==> config.mk <==
export PLATFORM = asap7
export DESIGN_NAME = qosc_iq_detector
export DESIGN_NICKNAME = d
export VERILOG_FILES = /design/src/rtl/qosc_pkg.sv /design/src/rtl/qosc_cordic_stage.sv /design/src/rtl/qosc_iq_detector.sv
export SDC_FILE = /design/constraint.sdc
export NUM_CORES = 1
export LEC_CHECK = 0
export BUFFER_PORTS_ARGS = -buffer_cell BUFx2_ASAP7_75t_R
export CORE_MARGIN = 1
export CORE_UTILIZATION = 55
export CORNER = WC
export CTS_CLUSTER_DIAMETER = 40
export DETAILED_ROUTE_END_ITERATION = 6
export PLACE_DENSITY = 0.78
export SKIP_CTS_REPAIR_TIMING = 1
export SLEW_MARGIN = 20
export SYNTH_ARGS = -nofsm -noshare
export SYNTH_HDL_FRONTEND = slang
export SYNTH_SLANG_ARGS = --single-unit
==> constraint.sdc <==
# times in ps, capacitances in fF
create_clock -name clk -period 1950 [get_ports clk]
set_input_delay 390 -clock clk [delete_from_list [all_inputs] [get_ports clk]]
set_output_delay 390 -clock clk [all_outputs]
set_load 2 [all_outputs]
==> src/rtl/qosc_pkg.sv <==
// qosc_pkg: shared widths, state encoding, gain constant and arctangent table for the IQ detector
package qosc_pkg;
    localparam int SAMPLE_W = 16;
    localparam int XY_W     = 18;
    localparam int GAIN_INV = 19898;
    localparam logic [SAMPLE_W-1:0] ATAN_TAB [16] = '{
        16'd8192, 16'd4836, 16'd2555, 16'd1297, 16'd651, 16'd326, 16'd163, 16'd81,
        16'd41,   16'd20,   16'd10,   16'd5,    16'd3,   16'd1,   16'd1,   16'd0
    };
    typedef enum logic [1:0] {IDLE, ROTATE, COMP, DONE} state_t;
    function automatic logic [SAMPLE_W-1:0] atan_lut(input logic [3:0] k);
        return ATAN_TAB[k];
    endfunction
endpackage

==> src/rtl/qosc_cordic_stage.sv <==
// qosc_cordic_stage: one combinational CORDIC vectoring micro-rotation selected by k
module qosc_cordic_stage
    import qosc_pkg::*;
(
    input  logic signed [XY_W-1:0]     x_in,
    input  logic signed [XY_W-1:0]     y_in,
    input  logic        [SAMPLE_W-1:0] z_in,
    input  logic        [3:0]          k,
    output logic signed [XY_W-1:0]     x_out,
    output logic signed [XY_W-1:0]     y_out,
    output logic        [SAMPLE_W-1:0] z_out
);
    logic signed [XY_W-1:0] xs, ys;
    logic [SAMPLE_W-1:0] a;
    // rotate toward the x axis; direction chosen by the sign of y, using pre-rotation x and y
    always_comb begin
        xs    = x_in >>> k;
        ys    = y_in >>> k;
        a     = atan_lut(k);
        x_out = y_in[XY_W-1] ? x_in - ys : x_in + ys;
        y_out = y_in[XY_W-1] ? y_in + xs : y_in - xs;
        z_out = y_in[XY_W-1] ? z_in - a : z_in + a;
    end
endmodule

==> src/rtl/qosc_iq_detector.sv <==
// qosc_iq_detector: CORDIC magnitude/phase detector for oscillator I/Q samples; define QOSC_IQ_GAIN_COMP_EN to scale mag by 1/K
module qosc_iq_detector
    import qosc_pkg::*;
#(
    parameter int ITER = 16
) (
    input  logic                       clk,
    input  logic                       rst_n,
    input  logic                       in_valid,
    output logic                       in_ready,
    input  logic signed [SAMPLE_W-1:0] i_in,
    input  logic signed [SAMPLE_W-1:0] q_in,
    output logic                       out_valid,
    input  logic                       out_ready,
    output logic        [SAMPLE_W-1:0] mag,
    output logic signed [SAMPLE_W-1:0] phase
);
    state_t state_q, state_d;
    logic [4:0] k_q, k_d;
    logic signed [XY_W-1:0] x_q, x_d, y_q, y_d, xn, yn, ix, qx;
    logic [SAMPLE_W-1:0] z_q, z_d, zn, mag_q, mag_d;
    logic signed [SAMPLE_W-1:0] phase_q, phase_d;
    logic zero_q, zero_d, in_ready_q, in_ready_d, out_valid_q, out_valid_d;

    function automatic logic [SAMPLE_W-1:0] sat(input logic signed [XY_W-1:0] v);
        return v[XY_W-1] ? '0 : (v[XY_W-2] ? '1 : v[SAMPLE_W-1:0]);
    endfunction

    qosc_cordic_stage u_stage (
        .x_in (x_q),
        .y_in (y_q),
        .z_in (z_q),
        .k    (k_q[3:0]),
        .x_out(xn),
        .y_out(yn),
        .z_out(zn)
    );

`ifdef QOSC_IQ_GAIN_COMP_EN
    logic signed [35:0] prod;
    assign prod = 36'(x_q) * 36'(GAIN_INV);
`endif

    assign ix = XY_W'(i_in);
    assign qx = XY_W'(q_in);

    // next-state logic: accept, iterate, optionally compensate, then hold the result until taken
    always_comb begin
        state_d = state_q;
        k_d     = k_q;
        x_d     = x_q;
        y_d     = y_q;
        z_d     = z_q;
        zero_d  = zero_q;
        mag_d   = mag_q;
        phase_d = phase_q;
        case (state_q)
            IDLE: if (in_valid && in_ready_q) begin
                x_d     = i_in[SAMPLE_W-1] ? -ix : ix;
                y_d     = i_in[SAMPLE_W-1] ? -qx : qx;
                z_d     = i_in[SAMPLE_W-1] ? 16'h8000 : 16'h0000;
                zero_d  = (i_in == 0) && (q_in == 0);
                k_d     = '0;
                state_d = ROTATE;
            end
            ROTATE: if (k_q == 5'(ITER)) begin
`ifdef QOSC_IQ_GAIN_COMP_EN
                x_d     = XY_W'(prod >>> 15);
                state_d = COMP;
`else
                mag_d   = sat(x_q);
                phase_d = zero_q ? '0 : z_q;
                state_d = DONE;
`endif
            end else begin
                x_d = xn;
                y_d = yn;
                z_d = zn;
                k_d = k_q + 5'd1;
            end
            COMP: begin
                mag_d   = sat(x_q);
                phase_d = zero_q ? '0 : z_q;
                state_d = DONE;
            end
            DONE: state_d = out_ready ? IDLE : DONE;
            default: state_d = IDLE;
        endcase
        in_ready_d  = state_d == IDLE;
        out_valid_d = state_d == DONE;
    end

    // state and registered handshake outputs; reset abandons any transaction in flight
    always_ff @(posedge clk or negedge rst_n) begin
        if (!rst_n) begin
            state_q     <= IDLE;
            k_q         <= '0;
            x_q         <= '0;
            y_q         <= '0;
            z_q         <= '0;
            zero_q      <= 1'b0;
            mag_q       <= '0;
            phase_q     <= '0;
            in_ready_q  <= 1'b0;
            out_valid_q <= 1'b0;
        end else begin
            state_q     <= state_d;
            k_q         <= k_d;
            x_q         <= x_d;
            y_q         <= y_d;
            z_q         <= z_d;
            zero_q      <= zero_d;
            mag_q       <= mag_d;
            phase_q     <= phase_d;
            in_ready_q  <= in_ready_d;
            out_valid_q <= out_valid_d;
        end
    end

    assign in_ready  = in_ready_q;
    assign out_valid = out_valid_q;
    assign mag       = mag_q;
    assign phase     = phase_q;
endmodule

After elaboration in Yosys (flattened, before gate mapping)
Memory sizes are Yosys's and may differ from the RTL's.
Cells that the tools add are included.
{ "totals": {"regBits": 94, "romBits": 256, "n_memories": 1} }
{ "classes": {"n_addsub": 9, "order_cmp": 1, "eq_ne": 8, "shift": 2, "n_mux": 31, "bitwise_logic": 1, "reduce_logical": 11} }
{ "mem_list": {"columns": ["memory", "depth", "word_bits", "read_ports", "rd_clocked_by_memory_dff", "write_ports", "line_no", "source"], "rows": [
  ["(no name shown)", 16, 16, 1, 0, 0, "qosc_pkg.sv:12", "return ATAN_TAB[k];"]
]} }
{ "op_table": {"columns": ["cell", "n"], "rows": [
  ["2-to-1 mux 16 bit", 11],
  ["2-to-1 mux 18 bit", 8],
  ["one-hot mux 16 bit (2 select lines)", 3],
  ["one-hot mux 18 bit (2 select lines)", 2],
  ["zero test 32 bit", 2],
  ["adder 18 bit", 2],
  ["negator 16 -> 18 bit", 2],
  [">>> shifter 18 x 4 -> 18 bit", 2],
  ["subtractor 18 bit", 2],
  ["adder 16 bit", 1],
  ["subtractor 16 bit", 1],
  ["2-to-1 mux 5 bit", 2],
  ["one-hot mux 5 bit (2 select lines)", 1],
  ["one-hot mux 2 bit (4 select lines)", 1],
  ["== test 2 bit, second input constant", 3],
  ["2-to-1 mux 2 bit", 3],
  ["inequality test 2 bit, second input constant", 3],
  ["adder 5 x 1 -> 5 bit, second input constant", 1],
  ["== test 5 bit, second input constant", 1],
  ["greater-or-equal comparator 5 bit, second input constant", 1],
  ["inverter 4 -> 5 bit", 1],
  ["zero test 2 bit", 2],
  ["AND reduction 2 bit", 2],
  ["nonzero test 2 bit", 2],
  ["3 further kinds", 4]
]} }

Depth between registers and ports, before layout
{ "depth": {"ltp_word": 8, "depth_mapped": 24, "depth_no_buf": 21} }

Hierarchy
A second synthesis with hierarchy kept.
{ "unflattened": {"hier_cells": 1625, "hier_area_um2": 194.322} }
{ "by_module_without_submodules": {"columns": ["module", "n_inst", "cells_each", "area_per_inst_um2", "seq_area_each_um2"], "rows": [
  ["qosc_cordic_stage", 1, 1070, 117.865, 0.000],
  ["qosc_iq_detector", 1, 555, 76.458, 35.254]
]} }

Worst setup path after synthesis
No wires, ideal clock.
{ "synth_path": {"path_kind": "reg2reg", "startpoint": "reg k_q[3]", "endpoint": "reg z_q[15]", "setup_ps": 39.7, "arrival_time_ps": 1114.7, "required_ps": 1910.3, "setup_slack_ps": 795.6, "stages_incl_launch_ff": 25, "period_less_slack_ps": 1154.4, "cell_sequence": "DFFASRHQNx1 -> BUFx2 -> BUFx2 -> BUFx2 -> BUFx2 -> BUFx2 -> OA21x2 -> AO221x1 -> NAND2x1 -> FAx1 -> OA211x2 -> AO221x1 -> NAND2x1 -> FAx1 -> MAJx2 -> MAJx2 -> MAJx2 -> MAJx2 -> MAJx2 -> OA21x2 -> OA21x2 -> XNOR2x2 -> OR3x1 -> OAI21x1 -> AOI22x1"} }
{ "synth_between": {"elab_chain_cells": 8} }
{ "synth_lines": {"columns": ["item", "line_no", "source"], "rows": [
  ["start, declared", "qosc_iq_detector.sv:19", "logic [4:0] k_q, k_d;"],
  ["start signal, assigned", "qosc_iq_detector.sv:108", "k_q <= k_d;"],
  ["inverter 4 -> 5 bit (implied by the code)", "qosc_pkg.sv:12", null],
  ["memory read (16 x 16 bit)", null, null],
  ["2-to-1 mux 16 bit (implied by the code) (2 in series)", "qosc_pkg.sv:12", null],
  ["adder 16 bit or subtractor 16 bit (tied branches)", "qosc_cordic_stage.sv:22", "z_out = y_in[XY_W-1] ? z_in - a : z_in + a;"],
  ["2-to-1 mux 16 bit", "qosc_cordic_stage.sv:22", null],
  ["2-to-1 mux 16 bit", "qosc_iq_detector.sv:66", "ROTATE: if (k_q == 5'(ITER)) begin"],
  ["one-hot mux 16 bit (2 select lines)", "qosc_iq_detector.sv:57", "case (state_q)"],
  ["end signal, assigned", "qosc_iq_detector.sv:111", "z_q <= z_d;"],
  ["end, declared", "qosc_iq_detector.sv:21", "logic [SAMPLE_W-1:0] z_q, z_d, zn, mag_q, mag_d;"]
]} }
Several ways; a longest one is shown, not always the timed one. The select of a mux whose other input is x is not followed.
A chain may end at the register's enable or synchronous reset.

Final worst setup path
{ "layout_path": {"startpoint": "reg k_q[1]", "endpoint": "reg y_q[16]"} }
{ "layout_between": {"elab_chain_cells": 5} }
{ "layout_lines": {"columns": ["item", "line_no", "source"], "rows": [
  [">>> shifter 18 x 4 -> 18 bit", "qosc_cordic_stage.sv:17", "xs = x_in >>> k;"],
  ["subtractor 18 bit or adder 18 bit (tied branches)", "qosc_cordic_stage.sv:21", "y_out = y_in[XY_W-1] ? y_in + xs : y_in - xs;"],
  ["2-to-1 mux 18 bit", "qosc_cordic_stage.sv:21", null],
  ["2-to-1 mux 18 bit", "qosc_iq_detector.sv:66", null],
  ["one-hot mux 18 bit (2 select lines)", "qosc_iq_detector.sv:57", null],
  ["end signal, assigned", "qosc_iq_detector.sv:110", "y_q <= y_d;"],
  ["end, declared", "qosc_iq_detector.sv:20", "logic signed [XY_W-1:0] x_q, x_d, y_q, y_d, xn, yn, ix, qx;"]
]} }
Several ways; a longest one is shown, not always the timed one. The select of a mux whose other input is x is not followed.

==> impl_metrics.tcl <==
set metrics [dict create \
    dp_hpwl_um 3120 \
    clk_pin_slew_ps 43 \
    period_share_pct 65.9 \
    root_buffer "BUFx4" \
    skew_ps 9.48 \
    worstMarginPinSlew_ps 267 \
    synth_xor_area_share_pct 10.6 \
    wirelength_um 4140 \
    cts_tree "done" \
    period_needed_ps 1285 \
    crit_type "reg2reg" \
    synthCells 1410 \
    drc 0 \
    hold_viol 0 \
    synth_compound_area_share_pct 36.7 \
    placed_cell_area_um2 180 \
    synth_ff_type "DFFASRHQNx1" \
    rsz0062_at_grt "no" \
    status "finished, final reports clean" \
    drt_iter0_markers 495 \
    hold_slack_ps 81.1 \
    fp.dieW_um 19.8 \
    grt_first_pass_wirelength_um 6290 \
    fp.coreArea_um2 312 \
    grt_max_degree 85 \
    synth_cell_types 51 \
    setup.worst_path.start_class "flip-flop" \
    area_growth_pct 4.39 \
    ys_seq_area_share_pct 20.2 \
    cts_made_buffers 9 \
    rows 65 \
    num_antenna_cells 0 \
    synthAdderAreaFrac_pct 3.22 \
    vias 13800 \
    clock.fmax_mhz 778 \
    drtAntennaViolNets 0 \
    path_delay_family "compound AO/OA/AOI/OAI gates" \
    cp-end-kind "flip-flop" \
    worst_path_largest_cell_delay_ps 125 \
    io_pins 70 \
    port_buffers 69 \
    synth-simple-area-share_pct 21.4 \
    drive_above_1_share_pct 39.9 \
    worstPathArrival_ps 1362 \
    worstPathCellList "BUFx6f -> BUFx3 -> BUFx5 -> NAND2x1 -> OA211x2 -> AO21x1 -> AO22x1 -> OA21x2 -> XOR2x2 -> INVx1 -> FAx1 -> INVx1 -> NAND2x1 -> AO221x1 -> AND5x1 -> AOI221x1 -> OA211x2 -> NOR3x1 -> AO31x2 -> AO221x1 -> XOR2x2 -> OAI21x1 -> OA21x2" \
    dieArea_um2 393 \
    final_core_util_pct 58.4 \
    synth_comb_area_leader "compound AO/OA/AOI/OAI gates" \
    first_pass_iters 4 \
    viasPerCell 8.45 \
    worstPathRequired_ps 2026 \
    hp-class "reg2reg" \
    cts_buffer_depth 2 \
    setup_tns_ps 0 \
    syn_avg_cell_area_um2 0.124 \
    finalSetupViolations 0 \
    cts.sinks 93 \
    async_flop_share_pct 100 \
    path_buf_inv 5 \
    gp_congestion 0.637 \
    slew_headroom_pct 16.5 \
    ys_ff_latch 93 \
    ctsHtreeMaxLevel 3 \
    drv_slew 0 \
    start_util_pct 56.0 \
    crit_fanout 84 \
    grt_pass1_vias 11900 \
    syn_area_um2 175 \
    die_h_um 19.8 \
    max_cap_violations 0 \
    wl_per_cell_um 2.53 \
    stdcell_area_um2 182 \
    crit_slowest_cell "DFFASRHQNx1" \
    clk_latency_ps 103 \
    yosysWarnings 1 \
    nNetsFinal 1538 \
    grt_usage_pct 12.5 \
    overflow 0 \
]
synthesized netlist by cell type, types with 2 or more instances:
master	n	share of area (%)
AOI22x1	15	1.3
AO32x1	6	0.40
XNOR2x1	5	0.50
NOR3x1	6	0.55
INVx1	107	2.7
AOI211x1	11	1.1
AND4x1	8	0.47
OA21x2	98	5.7
MAJx2	35	2.6
NAND3x1	9	0.83
FAx1	5	0.58
NAND2x1	89	4.5
OA211x2	80	5.3
AOI21x1	32	2.1
OA221x2	2	0.27
AOI221x1	5	0.58
OAI21x1	56	3.7
XNOR2x2	80	7.4
BUFx3	9	0.45
OA222x2	2	0.20
OA31x2	15	1.9
XOR2x2	29	2.7
OR3x1	72	3.6
AO22x1	20	1.5
AO31x2	7	0.94
AND3x1	56	2.8
AO21x1	149	7.5
OAI22x1	6	0.50
OA33x2	4	0.33
OR2x2	39	2.0
AND2x2	80	4.0
AO211x2	12	1.6
DFFASRHQNx1	93	20
BUFx2	89	3.7
OR4x1	12	0.70
BUFx12f	3	0.45
NOR2x1	25	1.3
OR5x1	6	0.40
BUFx6f	4	0.33
AO221x1	16	1.3
OA22x2	3	0.25
layout by cell type (no fill, tap or decap), types with 72 or more instances in the layout:
cell           n
AND2x2        80
AO21x1       149
BUFx2         82
DFFASRHQNx1   93
INVx1        105
NAND2x1       89
OA211x2       80
OA21x2        98
OR3x1         72
TIEHIx1       93
XNOR2x2       80
flip-flops by register name, indices dropped and copies added (netlist names):
name       cells
state_q        1
phase         16
out_valid      1
z_q           16
mag           16
zero_q         1
in_ready       1
k_q            5
y_q           18
x_q           18
per-stage QoR:
step                setup WS [ps]  std cells
global route                  634       1632
finish                        665       1632
detailed placement            661       1612
CTS                           653       1628
floorplan                     796       1502
global placement              673       1612
layout make-up:
cell class / instances / area (um2)
Inverter: 109 / 4.91
Multi-Input combinational cell: 1101 / 126
Sequential cell: 93 / 35.3
Fill cell: 1693 / 130
Clock inverter: 5 / 0.539
Tie cell: 93 / 4.07
Timing Repair Buffer: 90 / 6.98
Tap cell: 130 / 3.79
Clock buffer: 11 / 1.06
worst paths after layout:
| check | cells past startpoint | to | start | slack [ps] |
|---|---|---|---|---|
| hold reg to reg | 1 | phase[2] | phase[2] | 81 |
| hold / removal | 1 | phase[2] | phase[2] | 81 |
| setup / recovery | 23 | y_q[16] | k_q[1] | 665 |
| min in group asynchronous | 1 | phase[11] | rst_n | 321 |
| setup reg to reg | 23 | y_q[16] | k_q[1] | 665 |
| max in group asynchronous | 2 | y_q[1] | rst_n | 1434 |
worst reg2reg max path, stage by stage (launching register included):
cell and delay [ps]:
DFFASRHQNx1 125, BUFx6f 49, BUFx3 40, BUFx5 98, NAND2x1 86, OA211x2 67
AO21x1 46, AO22x1 62, OA21x2 46, XOR2x2 55, INVx1 21, FAx1 56
INVx1 49, NAND2x1 25, AO221x1 46, AND5x1 62, AOI221x1 40, OA211x2 62
NOR3x1 37, AO31x2 48, AO221x1 42, XOR2x2 43, OAI21x1 18, OA21x2 40
metal layers:
metal / track usage, % / vias up / routed length, um
M7: 0 / - / 0
M6: 0 / 0 / 0
M5: 1.85 / 0 / 71
M4: 2.91 / 66 / 529
M3: 25.4 / 1021 / 2020
M2: 30.7 / 7589 / 1520
M1: - / 5109 / -
cell families (layout without fill, tap and decap cells):
| group | Yosys count | after routing |
|---|---|---|
| compound gates | 540 | 540 |
| xor+xnor | 115 | 115 |
| flops | 93 | 93 |
| simple gates | 406 | 406 |
| fa+ha+maj | 40 | 40 |
| other cells | 1 | 93 |
| buf+inv | 215 | 215 |
Power is left out: the tool's default activity adds up to more than one toggle a clock period on the data nets, which glitch-free logic cannot reach.
